`src/rtl/uart_cmd_master_if.sv`:
```
// UART command master link bundle: transmit handshake toward the byte
// transmitter and the byte-valid strobe from the receiver.
//
// Signals:
//   Tx_DV_out   - one-cycle pulse presenting Tx_Byte_out
//   Tx_Byte_out - byte to transmit, held until Tx_Done_in
//   Tx_Done_in  - transmitter byte-complete pulse
//   Rx_DV_in    - receiver byte-valid pulse
//   Rx_Byte_in  - received byte, valid while Rx_DV_in is high
//
// Modports:
//   master - the command initiator (drives Tx_DV_out / Tx_Byte_out)
//   slave  - the transmitter/receiver side
interface uart_cmd_master_if;

    logic       Tx_DV_out;
    logic [7:0] Tx_Byte_out;
    logic       Tx_Done_in;
    logic       Rx_DV_in;
    logic [7:0] Rx_Byte_in;

    modport master (
        output Tx_DV_out,
        output Tx_Byte_out,
        input  Tx_Done_in,
        input  Rx_DV_in,
        input  Rx_Byte_in
    );

    modport slave (
        input  Tx_DV_out,
        input  Tx_Byte_out,
        output Tx_Done_in,
        output Rx_DV_in,
        output Rx_Byte_in
    );

endinterface

```
`src/rtl/uart_cmd_master.sv`:
```
// Host-side UART command initiator: frames (HEADER, A, B, A^B), sends the
// four bytes through the Tx handshake, then waits for one result byte.
//
// Ports:
//   CLK, RST     - clock, synchronous active-high reset
//   Start_in     - issue one command (sampled only while idle)
//   A_in, B_in   - operands, latched when Start_in is accepted
//   Busy_out     - high while a command is in flight
//   Done_out     - one-cycle pulse when a response is captured
//   Result_out   - last captured response byte
//   Timeout_out  - one-cycle pulse when the response wait expires
//   bus          - transmit/receive handshake (uart_cmd_master_if.master)
module uart_cmd_master #(
    parameter logic [7:0] HEADER         = 8'hA5,
    parameter int          TIMEOUT_CYCLES = 100000,
    parameter int          CNT_W          = 17
) (
    input  logic                  CLK,
    input  logic                  RST,
    input  logic                  Start_in,
    input  logic [7:0]            A_in,
    input  logic [7:0]            B_in,
    output logic                  Busy_out,
    output logic                  Done_out,
    output logic [7:0]            Result_out,
    output logic                  Timeout_out,
    uart_cmd_master_if.master     bus
);

    typedef enum logic [1:0] {
        IDLE,
        SEND,
        WAIT_TX,
        WAIT_RESP
    } state_t;

    localparam logic [CNT_W-1:0] CNT_LAST = CNT_W'(TIMEOUT_CYCLES - 1);
    localparam logic [CNT_W-1:0] CNT_ONE  = CNT_W'(1);

    state_t           state;
    state_t           state_nx;
    logic [1:0]       idx;
    logic [1:0]       idx_nx;
    logic [7:0]       op_a;
    logic [7:0]       op_a_nx;
    logic [7:0]       op_b;
    logic [7:0]       op_b_nx;
    logic [7:0]       tx_byte;
    logic [7:0]       tx_byte_nx;
    logic [7:0]       result;
    logic [7:0]       result_nx;
    logic             done;
    logic             done_nx;
    logic             tmo;
    logic             tmo_nx;
    logic [CNT_W-1:0] cnt;
    logic [CNT_W-1:0] cnt_nx;

    // Frame byte selected by the byte index.
    function automatic logic [7:0] frame_byte(
        input logic [1:0] i,
        input logic [7:0] a,
        input logic [7:0] b
    );
        logic [7:0] r;
        case (i)
            2'd0:    r = HEADER;
            2'd1:    r = a;
            2'd2:    r = b;
            default: r = a ^ b;
        endcase
        return r;
    endfunction

    // State and datapath registers.
    always_ff @(posedge CLK) begin
        if (RST) begin
            state   <= IDLE;
            idx     <= 2'd0;
            op_a    <= 8'h00;
            op_b    <= 8'h00;
            tx_byte <= 8'h00;
            result  <= 8'h00;
            done    <= 1'b0;
            tmo     <= 1'b0;
            cnt     <= '0;
        end else begin
            state   <= state_nx;
            idx     <= idx_nx;
            op_a    <= op_a_nx;
            op_b    <= op_b_nx;
            tx_byte <= tx_byte_nx;
            result  <= result_nx;
            done    <= done_nx;
            tmo     <= tmo_nx;
            cnt     <= cnt_nx;
        end
    end

    // Next-state and datapath updates.
    always_comb begin
        state_nx   = state;
        idx_nx     = idx;
        op_a_nx    = op_a;
        op_b_nx    = op_b;
        tx_byte_nx = tx_byte;
        result_nx  = result;
        done_nx    = 1'b0;
        tmo_nx     = 1'b0;
        cnt_nx     = cnt;

        unique case (state)
            IDLE: begin
                if (Start_in) begin
                    op_a_nx    = A_in;
                    op_b_nx    = B_in;
                    idx_nx     = 2'd0;
                    // Byte is loaded on entry so it is valid with DV.
                    tx_byte_nx = HEADER;
                    state_nx   = SEND;
                end
            end

            SEND: begin
                state_nx = WAIT_TX;
            end

            WAIT_TX: begin
                if (bus.Tx_Done_in) begin
                    if (idx != 2'd3) begin
                        idx_nx     = idx + 2'd1;
                        tx_byte_nx = frame_byte(idx + 2'd1, op_a, op_b);
                        state_nx   = SEND;
                    end else begin
                        cnt_nx   = '0;
                        state_nx = WAIT_RESP;
                    end
                end
            end

            WAIT_RESP: begin
                cnt_nx = cnt + CNT_ONE;
                // A response on the expiry cycle takes priority.
                if (bus.Rx_DV_in) begin
                    result_nx = bus.Rx_Byte_in;
                    done_nx   = 1'b1;
                    state_nx  = IDLE;
                end else if (cnt == CNT_LAST) begin
                    tmo_nx   = 1'b1;
                    state_nx = IDLE;
                end
            end

            default: begin
                state_nx = IDLE;
            end
        endcase
    end

    assign Busy_out        = (state != IDLE);
    assign Done_out        = done;
    assign Timeout_out     = tmo;
    assign Result_out      = result;
    assign bus.Tx_DV_out   = (state == SEND);
    assign bus.Tx_Byte_out = tx_byte;

endmodule
```
`src/flat_wrapper.sv`:
```
// flat-port wrapper written by rule: the top's interface ports become plain ports
module uart_cmd_master_flat 
#(
    parameter logic [7:0] HEADER         = 8'hA5,
    parameter int          TIMEOUT_CYCLES = 100000,
    parameter int          CNT_W          = 17
)
  (CLK, RST, Start_in, A_in, B_in, Busy_out, Done_out, Result_out, Timeout_out, bus_Tx_DV_out, bus_Tx_Byte_out, bus_Tx_Done_in, bus_Rx_DV_in, bus_Rx_Byte_in);
  uart_cmd_master_if bus_i ();
  input  logic CLK;
  input  logic RST;
  input  logic Start_in;
  input  logic [7:0] A_in;
  input  logic [7:0] B_in;
  output logic Busy_out;
  output logic Done_out;
  output logic [7:0] Result_out;
  output logic Timeout_out;
  output wire logic [$bits(bus_i.Tx_DV_out)-1:0] bus_Tx_DV_out;
  output wire logic [$bits(bus_i.Tx_Byte_out)-1:0] bus_Tx_Byte_out;
  input wire logic [$bits(bus_i.Tx_Done_in)-1:0] bus_Tx_Done_in;
  input wire logic [$bits(bus_i.Rx_DV_in)-1:0] bus_Rx_DV_in;
  input wire logic [$bits(bus_i.Rx_Byte_in)-1:0] bus_Rx_Byte_in;
  assign bus_Tx_DV_out = bus_i.Tx_DV_out;
  assign bus_Tx_Byte_out = bus_i.Tx_Byte_out;
  assign bus_i.Tx_Done_in = bus_Tx_Done_in;
  assign bus_i.Rx_DV_in = bus_Rx_DV_in;
  assign bus_i.Rx_Byte_in = bus_Rx_Byte_in;
  uart_cmd_master #(.HEADER(HEADER), .TIMEOUT_CYCLES(TIMEOUT_CYCLES), .CNT_W(CNT_W)) u_core (.CLK(CLK), .RST(RST), .Start_in(Start_in), .A_in(A_in), .B_in(B_in), .Busy_out(Busy_out), .Done_out(Done_out), .Result_out(Result_out), .Timeout_out(Timeout_out), .bus(bus_i));
endmodule
```
`config.mk`:
```
export PLATFORM = asap7
export DESIGN_NAME = uart_cmd_master_flat
export DESIGN_NICKNAME = d
export VERILOG_FILES = /design/src/rtl/uart_cmd_master_if.sv /design/src/rtl/uart_cmd_master.sv /design/src/flat_wrapper.sv
export SDC_FILE = /design/constraint.sdc
export NUM_CORES = 1
export LEC_CHECK = 0
export BUFFER_PORTS_ARGS = -buffer_cell BUFx4_ASAP7_75t_R
export CAP_MARGIN = 20
export CORE_MARGIN = 1
export CORE_UTILIZATION = 61
export CORNER = BC
export DETAILED_ROUTE_END_ITERATION = 6
export MAX_ROUTING_LAYER = M5
export PLACE_DENSITY = 0.87
export SYNTH_ARGS = -nofsm -noshare
export SYNTH_HDL_FRONTEND = slang
export SYNTH_SLANG_ARGS = --single-unit
```
`constraint.sdc`:
```
# times in ps, capacitances in fF
create_clock -name CLK -period 360 [get_ports CLK]
set_input_delay 36 -clock CLK [delete_from_list [all_inputs] [get_ports CLK]]
set_output_delay 36 -clock CLK [all_outputs]
set_load 2 [all_outputs]
```
Word-level counts from Yosys, hierarchy flattened
Index checks and enable logic that the tools add are counted.

storage, ports and cells
  logic and storage cells = 57
  output and inout bits = 20
  input bits = 29
  register bits = 55

operators by class
  multiplexer cells = 20
  add/sub/neg operators = 2
  reduce and logical (&&, ||, !) cells = 12
  bitwise gates (word level) = 2
  equality and inequality tests = 12

operators by type and width
  kind                                                 number
  two-way mux 17 bit                                   2
  case mux 17 bit (2 select lines)                     1
  two-way mux 8 bit                                    3
  case mux 8 bit (3 select lines)                      1
  adder 17 x 1 -> 17 bit, second input constant        1
  equality test 17 bit, second input constant          1
  two-way mux 2 bit                                    8
  case mux 8 bit (2 select lines)                      1
  != test 2 bit, second input constant                 4
  case mux 2 bit (4 select lines)                      1
  bitwise XOR 8 bit                                    1
  equality test 2 bit, second input constant           3
  AND reduction 3 bit                                  2
  nonzero test 2 bit                                   3
  equality test 2 x 1 -> 1 bit, second input constant  2
  zero test 2 bit                                      2
  case mux 2 bit (2 select lines)                      1
  AND reduction 2 bit                                  2
  AND reduction 4 bit                                  1
  != test 3 x 2 -> 1 bit, second input constant        1
  OR reduction 3 bit                                   1
  adder 2 x 1 -> 2 bit, second input constant          1
  two-way mux 1 bit                                    2
  != test 2 x 1 -> 1 bit, second input constant        1
  other kinds (2)                                      2

Logic depth before layout (Yosys ltp)
Gate-level depths: netlist of run 1.

  word-level depth = 6
  mapped depth = 7
  depth with buffers taken out = 5

Worst setup path after synthesis of run 1
OpenSTA, ideal clock, no wires.

  path type = reg2reg
  start = reg u_core.cnt[0]
  end = reg u_core.cnt[6]
  arrival = 184.8 ps
  stages on the path, launching flop included = 7
  period minus slack after synthesis = 199.9 ps
  slack = 160.1 ps
  required time = 345.0 ps
  buffers on the path = 1
  library setup time = 15.0 ps
  path through = DFFHQNx1 > OR4x1 > OR2x2 > OR4x1 > BUFx6f > XOR2x2 > AND2x2

between the ends
  cells in the longest elaborated chain, start to end = 2

RTL lines
  what                              line                    source
  start, declared                   uart_cmd_master.sv:56   logic [CNT_W-1:0] cnt;
  start signal, assigned            uart_cmd_master.sv:96   cnt <= cnt_nx;
  adder 17 x 1 -> 17 bit            uart_cmd_master.sv:142  cnt_nx = cnt + CNT_ONE;
  case mux 17 bit (2 select lines)  uart_cmd_master.sv:112  unique case (state)

No other way between the ends.
A chain may end at the register's enable or synchronous reset.

Worst setup path in the final report of run 1
  start = reg u_core.idx[1]
  end = reg u_core.cnt[6]

between the ends
  cells in the longest elaborated chain, start to end = 3

RTL lines
  what                           line                    source
  start, declared                uart_cmd_master.sv:42   logic [1:0] idx;
  start signal, assigned         uart_cmd_master.sv:89   idx <= idx_nx;
  != test 2 bit                  uart_cmd_master.sv:130  if (idx != 2'd3) begin
  != test 2 bit (no line)        --
  AND reduction 3 bit (no line)  --

No other way between the ends.

==> results.toml, run 1 <==
[cts]
insertion_delay_ps = 43
cts-hold-fix-buffers = 0
cts_sinks = 55
cts.path.max_buffers = 2
cts_setup_buffers = 0
cts_root_buffer = "BUFx2"
cts_resized = 0
cts.clk_slew.worst_paths_ps = 36
cts_tree = "built"
h-tree-depth = 2
cts_inserted_buffers = 5

[die]
die_x_um = 9.951
ios = 49
start_util_pct = 62.47
die-area_um2 = 99.02
core_um2 = 61.73
die_y_um = 9.951
rows = 29

[timing]
fin_crit_ps = 271.4
fin_ws_ps = 88.56
slew_headroom_pct = 55.89
rsz0062_at_grt = "false"
worst_slew_pin_slew_ps = 141.2
hold_violations = 0
fin_setup_tns_ps = 0
final_max_slew_viol_count = 0
setup_viol = 0
fmax_mhz = 3684
finalCritPeriodShare_pct = 75.40
fin_skew_ps = 4.721

[drt]
routed_wl_um = 634
wl_per_cell_um = 1.593
drc = 0
antenna_left = 0
num_vias = 2650
drt-vias-per-instance = 6.658
drt_iter0_markers = 63
first_pass_iters = 4

[synthesis]
synthCells = 303
yosysUniqueCellTypes = 26
ys_top_cells_by_count = "DFFHQNx1 (55), OA211x2 (46), INVx1 (40)"
synth-main-ff-cell = "DFFHQNx1"
syn-num-nets = 332
synth_area_um2 = 38.56
synth_warnings = 1
synth-seq-cells = 55
ys_seq_area_share_pct = 41.59
synth_most_common_cell = "DFFHQNx1"
synth_top_cell_by_area = "DFFHQNx1"
async_flop_share_pct = 0
yosys.area.top_type_share_pct = 41.59
synthTopCellsByArea = "DFFHQNx1 (42%), OA211x2 (14%), NAND2x1 (5.4%)"
syn_area_per_cell_um2 = 0.1273

[global_routing]
grt_pass1_vias = 2494
gr-total-overflow = 0
grt_max_degree = 37
grtUsageTotal_pct = 10.65
grt_pass1_wl_um = 1072

[critical_path]
crit_path_max_fanout = 21
cp-start-kind = "flip-flop"
path_class = "flip-flop to flip-flop"
slowest_stage = "DFFHQNx1"
max_stage_delay_ps = 74
crit_path_end_kind = "flip-flop"
path_cells = "NOR2x1 -> AOI21x1 -> OR4x1 -> XOR2x2 -> AND2x2"
worstPathRequired_ps = 394
cp.arrival_ps = 306
r2r_slack_ps = 89

[place]
io_buffers = 48
post-place-ws_ps = 94.77
gp_congestion = 0.5346
hpwl_um = 473.3

[cells_and_area]
multi_input_area_um2 = 19.23
final_nets = 368
fillCellCount = 323
n_antenna_cell = 0
seq_area_um2 = 16.04
layout-drive-gt1-share_pct = 38.53
areaGrowthSynthToFinish_pct = 16.18

[power_and_ir_drop]
powerDensity_nw_per_um2 = 11900
vdd_drop_max_v = 0.003475
leakagePower_nw = 27.54
total_power_w = 0.0005331

[status]
status = "finished, final reports clean"

[run]
max-cap-violations = 0

[worst_hold_path]
hold_class = "input port to flip-flop"
## cells by family after synthesis
group                  synth area share, %
AND/OR/NAND/NOR                      21.70
AO/OA/AOI/OAI                        27.33
buffers and inverters                8.544
XOR/XNOR                            0.8318
flip-flops                           41.59
## critical path: cells and delay by family (launching register included)
kind	cells	cell delay (ps)
xor+xnor	1	45
simple gates	3	113
flops	1	74
compound gates	1	22
## per-layer routing
metal  up-vias  track usage [%]  routed length, um
M4          24            2.854                 52
M6           0                -                  0
M7           -                -                  0
M1        1127                -                  -
M5           0            2.286                 17
M3         113            15.71                297
M2        1386            19.06                267
## registers in the layout, indices dropped and copies added, names as in the netlist
name and cells:
u_core.Result_out 8, u_core.idx 2, u_core.state 2, u_core.Timeout_out 1, u_core.op_a 8, u_core.cnt 17
u_core.bus.Tx_Byte_out 8, u_core.Done_out 1, u_core.op_b 8
## metrics by stage
| step | cells | hold WS, ps | area [um2] | utilization (%) |
|---|---|---|---|---|
| 3_3_place_gp | 390 | 41.30 | 43.70 | 70.78 |
| 6_report | 398 | 6.658 | 44.80 | 72.58 |
| 4_1_cts | 398 | 5.471 | 44.80 | 72.58 |
| 5_1_grt | 398 | 3.918 | 44.80 | 72.58 |
| 2_1_floorplan | 303 | 39.04 | 38.56 | - |
| 3_5_place_dp | 390 | 41.90 | 43.70 | 70.78 |
## power breakdown
group	internal (W)	switching, W
clock	0.0000786	0.0000721
sequential	0.000253	0.0000142
combinational	0.0000623	0.0000527
total	0.000394	0.000139
## final timing paths
kind	from	to	depth (start not counted)
max reg2reg	u_core.idx[1]$_SDFFE_PP0P_	u_core.cnt[6]$_SDFFE_PP0P_	5
min	RST	u_core.Done_out$_SDFF_PP0_	2
min reg2reg	u_core.cnt[14]$_SDFFE_PP0P_	u_core.cnt[14]$_SDFFE_PP0P_	1
max	u_core.idx[1]$_SDFFE_PP0P_	u_core.cnt[6]$_SDFFE_PP0P_	5
## cells in the final DEF (no fill, tap or decap)
cell type,count
OA211x2,46
BUFx4,48
OR3x1,13
OR5x1,2
AOI21x1,3
AOI221x1,1
INVx1,40
AOI211x1,1
AND5x1,1
AND4x1,3
XOR2x2,2
OR2x2,5
AOI22x1,1
BUFx3,1
NOR2x1,8
OA21x2,11
AND3x1,15
AND3x2,1
DFFHQNx1,55
OR4x1,8
BUFx24,1
AND2x2,9
BUFx12,1
AO21x1,19
NOR3x1,2
BUFx2,6
NAND2x1,24
OAI21x1,13
## area by class of cell
| cell class | instances | area share, % |
|---|---|---|
| Multi-Input combinational cell | 188 | 42.92 |
| Sequential cell | 55 | 35.80 |
| Timing Repair Buffer | 49 | 11.13 |
| Inverter | 40 | 3.905 |
| Tap cell | 58 | 3.775 |
| Clock buffer | 8 | 2.473 |
Note: power is estimated with default switching activity, not from simulation.
==> run 2: changes to the inputs <==
CORE_UTILIZATION = 51   (was 61)
PLACE_DENSITY = 0.78   (was 0.87)
clock period = 220 ps   (was 360 ps; I/O delays follow)
==> run 2 against run 1 <==
Against the previous run: critical path depth increased by 1; clock skew decreased by 0.69 ps; non-clock buffer count increased by 31; power increased by 66%; sequential power increased by 63%; first-iteration DRC count increased by 11%; clock-buffer cell count unchanged; maximum frequency increased by 29%; design area increased by 5.8%; core utilization decreased by 7.1 points; highest routed layer unchanged.
==> results.toml, run 2 (synthesis gave the netlist of run 1 again) <==
[cells_and_area]
final_common_cell = "DFFHQNx1"
fillCellCount = 378
largest_reg_flops = 17
n_antenna_cell = 0
top_register = "u_core.cnt"
layout-drive-gt1-share_pct = 43.67
final_cell_mix = "DFFHQNx1 (55), BUFx4 (48), OA211x2 (46)"
final_nets = 399
final_area_um2 = 47.39
areaGrowthSynthToFinish_pct = 22.87

[global_routing]
grt_pass1_vias = 2613
grtUsageTotal_pct = 9.598
grt_pass1_wl_um = 1103
grt_max_degree = 22
gr-total-overflow = 0

[timing]
worst_slew_pin_slew_ps = 103.4
fin_setup_tns_ps = 0
fin_skew_ps = 4.032
rsz0062_at_grt = "false"
fin_ws_ps = 9.524
finalCritPeriodShare_pct = 95.67
setup_viol = 0
fmax_mhz = 4751
final_max_slew_viol_count = 0
fin_crit_ps = 210.5
slew_headroom_pct = 67.70
hold_violations = 0

[drt]
antenna_left = 0
drt_iter0_markers = 70
wl_per_cell_um = 1.543
routed_wl_um = 668
drt-vias-per-instance = 6.476
first_pass_iters = 4
wl_m4_um = 64
wirelength_m2_um = 271
num_vias = 2804
drc = 0
routed-wl-m3_um = 310
top_layer = "M5"

[critical_path]
crit_path_max_fanout = 10
cp.arrival_ps = 244
worstPathRequired_ps = 254
cp-start-kind = "flip-flop"
crit_path_end_kind = "flip-flop"
rr_endpoint = "u_core.cnt[10]$_SDFFE_PP0P_"
r2r_cells = 6
worstReg2RegStart = "u_core.cnt[2]$_SDFFE_PP0P_"
r2r_slack_ps = 10
path_class = "flip-flop to flip-flop"

[cts]
cts.path.max_buffers = 2
h-tree-depth = 2
cts-hold-fix-buffers = 1
cts_setup_buffers = 0
cts_tree = "built"
cts_resized = 0
cts_root_buffer = "BUFx2"
insertion_delay_ps = 43
cts_sinks = 55
cts.clk_slew.worst_paths_ps = 35
cts_inserted_buffers = 5

[power_and_ir_drop]
vdd_drop_max_v = 0.006550
leakagePower_nw = 29.85
powerDensity_nw_per_um2 = 18650

[worst_hold_path]
hold_depth = 2
min_to = "u_core.Result_out[6]$_SDFFE_PP0P_"
hold_class = "input port to flip-flop"
hold_start = "bus_Rx_Byte_in[6]"

[place]
gp_congestion = 0.5748
io_buffers = 48
placed_cell_area_um2 = 45.01
post-place-ws_ps = 13.39
hpwl_um = 497.4

[die]
die_x_um = 10.70
core_um2 = 72.32
ios = 49
die_y_um = 10.70
die-area_um2 = 114.4
start_util_pct = 53.33
rows = 31

[status]
status = "finished, final reports clean"

[run]
max-cap-violations = 0
[run 2: cell count changes in the layout (fill, tap and decap cells not counted)]
cell	before	now
BUFx12	1	3
BUFx2	6	23
BUFx24	1	0
BUFx3	1	13
BUFx6f	0	1
[run 2: power breakdown]
group,total [W],switching [W],internal [W]
Clock,0.000242,0.000118,0.000124
Sequential,0.000434,0.0000194,0.000414
Combinational,0.000208,0.0000930,0.000115
[run 2: worst max-delay path, cell delays in order (launching register included)]
cell and delay, ps:
DFFHQNx1 48, OR4x1 32, OR2x2 19, OR4x1 40, BUFx3 28, OAI21x1 11, OA211x2 20
[run 2: metrics by stage]
step | total power (W) | hold WS (ps) | utilization [%] | cells
global route | 0.0009084 | 0.1789 | 65.52 | 433
finish | 0.0008838 | 1.717 | 65.52 | 433
global placement | 0.0006479 | 39.81 | 62.24 | 407
detailed placement | 0.0006495 | 40.12 | 62.24 | 407
floorplan | 0.0005960 | 33.08 | - | 303
CTS | 0.0008808 | 0.9299 | 63.81 | 416
[run 2: layer usage]
| metal | GRT usage (%) | vias to the layer above |
|---|---|---|
| M2 | 17.65 | 1452 |
| M7 | - | - |
| M5 | 2.026 | 0 |
| M1 | - | 1189 |
| M6 | - | 0 |
| M3 | 14.10 | 139 |
| M4 | 2.128 | 24 |
[run 2: how the worst max path moves through the flow]
stage | startpoint | endpoint | slack, ps | depth (start not counted)
global route | u_core.cnt[2]$_SDFFE_PP0P_ | u_core.cnt[10]$_SDFFE_PP0P_ | 4 | 6
global placement | u_core.cnt[2]$_SDFFE_PP0P_ | u_core.cnt[11]$_SDFFE_PP0P_ | 16 | 6
finish | u_core.cnt[2]$_SDFFE_PP0P_ | u_core.cnt[10]$_SDFFE_PP0P_ | 10 | 6
floorplan | u_core.cnt[0]$_SDFFE_PP0P_ | u_core.cnt[6]$_SDFFE_PP0P_ | 20 | 6
CTS | u_core.cnt[2]$_SDFFE_PP0P_ | u_core.cnt[10]$_SDFFE_PP0P_ | 10 | 6
detailed placement | u_core.cnt[2]$_SDFFE_PP0P_ | u_core.cnt[15]$_SDFFE_PP0P_ | 13 | 6
[run 2: layout make-up]
type	count	area, um2	area share (%)
sequential	55	16.04	33.85
inverter	40	1.750	3.692
tap	62	1.808	3.815
clock buffer	8	1.064	2.246
multi-input combinational	188	19.23	40.58
timing repair buffer	80	7.494	15.82
==> run 3: changes to the inputs <==
CORE_UTILIZATION = 57   (was 51)
PLACE_DENSITY = 0.83   (was 0.78)
clock period = 202 ps   (was 220 ps; I/O delays follow)
==> run 3 against run 2 <==
Against the previous run: core utilization grew 7.9 points; power grew 5.1%; worst setup slack worse by 5.5 ps; clock skew is 0.47 ps higher; sequential share of layout area shrank 0.75 points; die area fell by 8.6%; critical path type unchanged.
==> results.toml, run 3 (synthesis gave the netlist of run 1 again) <==
[status]
status = "finished, final reports clean"

[place]
gp_congestion = 0.5771
hpwl_um = 496.8
io_buffers = 48

[drt]
drc = 0
wl_per_cell_um = 1.580
first_pass_iters = 4
drt_iter0_markers = 63
num_vias = 2901
routed_wl_um = 703
antenna_left = 0
drt-vias-per-instance = 6.519

[cells_and_area]
largest_reg_flops = 17
final_nets = 415
post-route-util_pct = 73.44
fillCellCount = 342
seq_area_um2 = 16.05
final_cell_mix = "DFFHQNx1 (54), BUFx4 (48), OA211x2 (46)"
areaGrowthSynthToFinish_pct = 25.78
final_common_cell = "DFFHQNx1"
top_register = "u_core.cnt"
layout-drive-gt1-share_pct = 46.23
multi_input_area_um2 = 19.25
n_antenna_cell = 0

[power_and_ir_drop]
leakagePower_nw = 31.54
vdd_drop_max_v = 0.006964
powerDensity_nw_per_um2 = 19140
total_power_w = 0.0009285

[global_routing]
grt_max_degree = 28
gr-total-overflow = 0
grt_pass1_wl_um = 1124
grt_pass1_vias = 2660
grtUsageTotal_pct = 10.76

[die]
die-area_um2 = 104.6
start_util_pct = 58.39
core_um2 = 66.05
rows = 30
die_x_um = 10.23
die_y_um = 10.23
ios = 49

[timing]
worst_slew_pin_slew_ps = 80.31
fin_skew_ps = 4.497
hold_violations = 0
fin_crit_ps = 198.0
slew_headroom_pct = 74.90
fin_setup_tns_ps = 0
rsz0062_at_grt = "true"
fmax_mhz = 5050
setup_viol = 0
finalCritPeriodShare_pct = 98.02
final_max_slew_viol_count = 0

[cts]
cts.path.max_buffers = 2
cts.clk_slew.worst_paths_ps = 33
cts_tree = "built"
h-tree-depth = 2
insertion_delay_ps = 42
cts_sinks = 55
cts_root_buffer = "BUFx2"
cts_inserted_buffers = 5

[worst_hold_path]
hold_class = "input port to flip-flop"

[critical_path]
crit_path_max_fanout = 7
path_class = "flip-flop to flip-flop"
cp-start-kind = "flip-flop"
cp.arrival_ps = 230
crit_path_end_kind = "flip-flop"
worstPathRequired_ps = 234

[run]
max-cap-violations = 0
## run 3: critical path: stages, from the launching register on
cell	delay, ps
DFFHQNx1	43
OR4x1	32
OR2x2	20
OR4x2	39
BUFx6f	19
OR3x1	24
AOI21x1	10
## run 3: metrics by stage
stage | hold slack [ps] | instances | worst slack, ps | area (um2)
2_1_floorplan | 31.28 | 303 | 2.137 | 38.56
3_3_place_gp | 37.86 | 412 | 7.202 | 45.56
3_5_place_dp | 38.38 | 412 | 4.179 | 45.56
4_1_cts | 0.04745 | 427 | 1.270 | 47.05
5_1_grt | 0.6311 | 445 | -0.3766 | 48.51
6_report | 2.925 | 445 | 3.994 | 48.51
## run 3: path summary, 6_finish.rpt
check | start | end | slack, ps | cells past startpoint
hold reg to reg | u_core.cnt[14]$_SDFFE_PP0P_ | u_core.cnt[14]$_SDFFE_PP0P_ | 44 | 1
setup reg to reg | u_core.cnt[2]$_SDFFE_PP0P_ | u_core.cnt[14]$_SDFFE_PP0P_ | 4 | 6
setup / recovery | u_core.cnt[2]$_SDFFE_PP0P_ | u_core.cnt[14]$_SDFFE_PP0P_ | 4 | 6
hold / removal | bus_Rx_DV_in | u_core.Timeout_out$_SDFF_PP0_ | 3 | 3
## run 3: metal layers
layer	global-route usage [%]	wire (um)	up-vias	part of all wire, %
M1	-	-	1219	-
M2	19.39	295	1538	42
M3	16.05	331	125	47
M4	2.885	58	19	8.3
M5	1.960	17	0	2.4
M6	-	0	0	0
M7	-	0	-	0
## run 3: cell type report
cell class | count | area share (%)
inverter | 40 | 3.607
multi-input combinational | 188 | 39.68
sequential | 55 | 33.09
timing repair buffer | 96 | 18.36
tap | 60 | 3.607
clock buffer | 6 | 1.653
## run 3: report_power, final
group          total [W]  internal [W]  switching [W]
clock network   0.000223      0.000100       0.000123
logic           0.000235      0.000129       0.000106
registers       0.000470      0.000451      0.0000191
total           0.000929      0.000681       0.000248
## run 3: timing repair
action / CTS / global route
gates resized for setup: 1 / 4
hold buffers: 8 / 17
endpoints found under the hold margin: 11 / 17
setup endpoints to repair: 1 / 8
setup buffers: 1 / 2
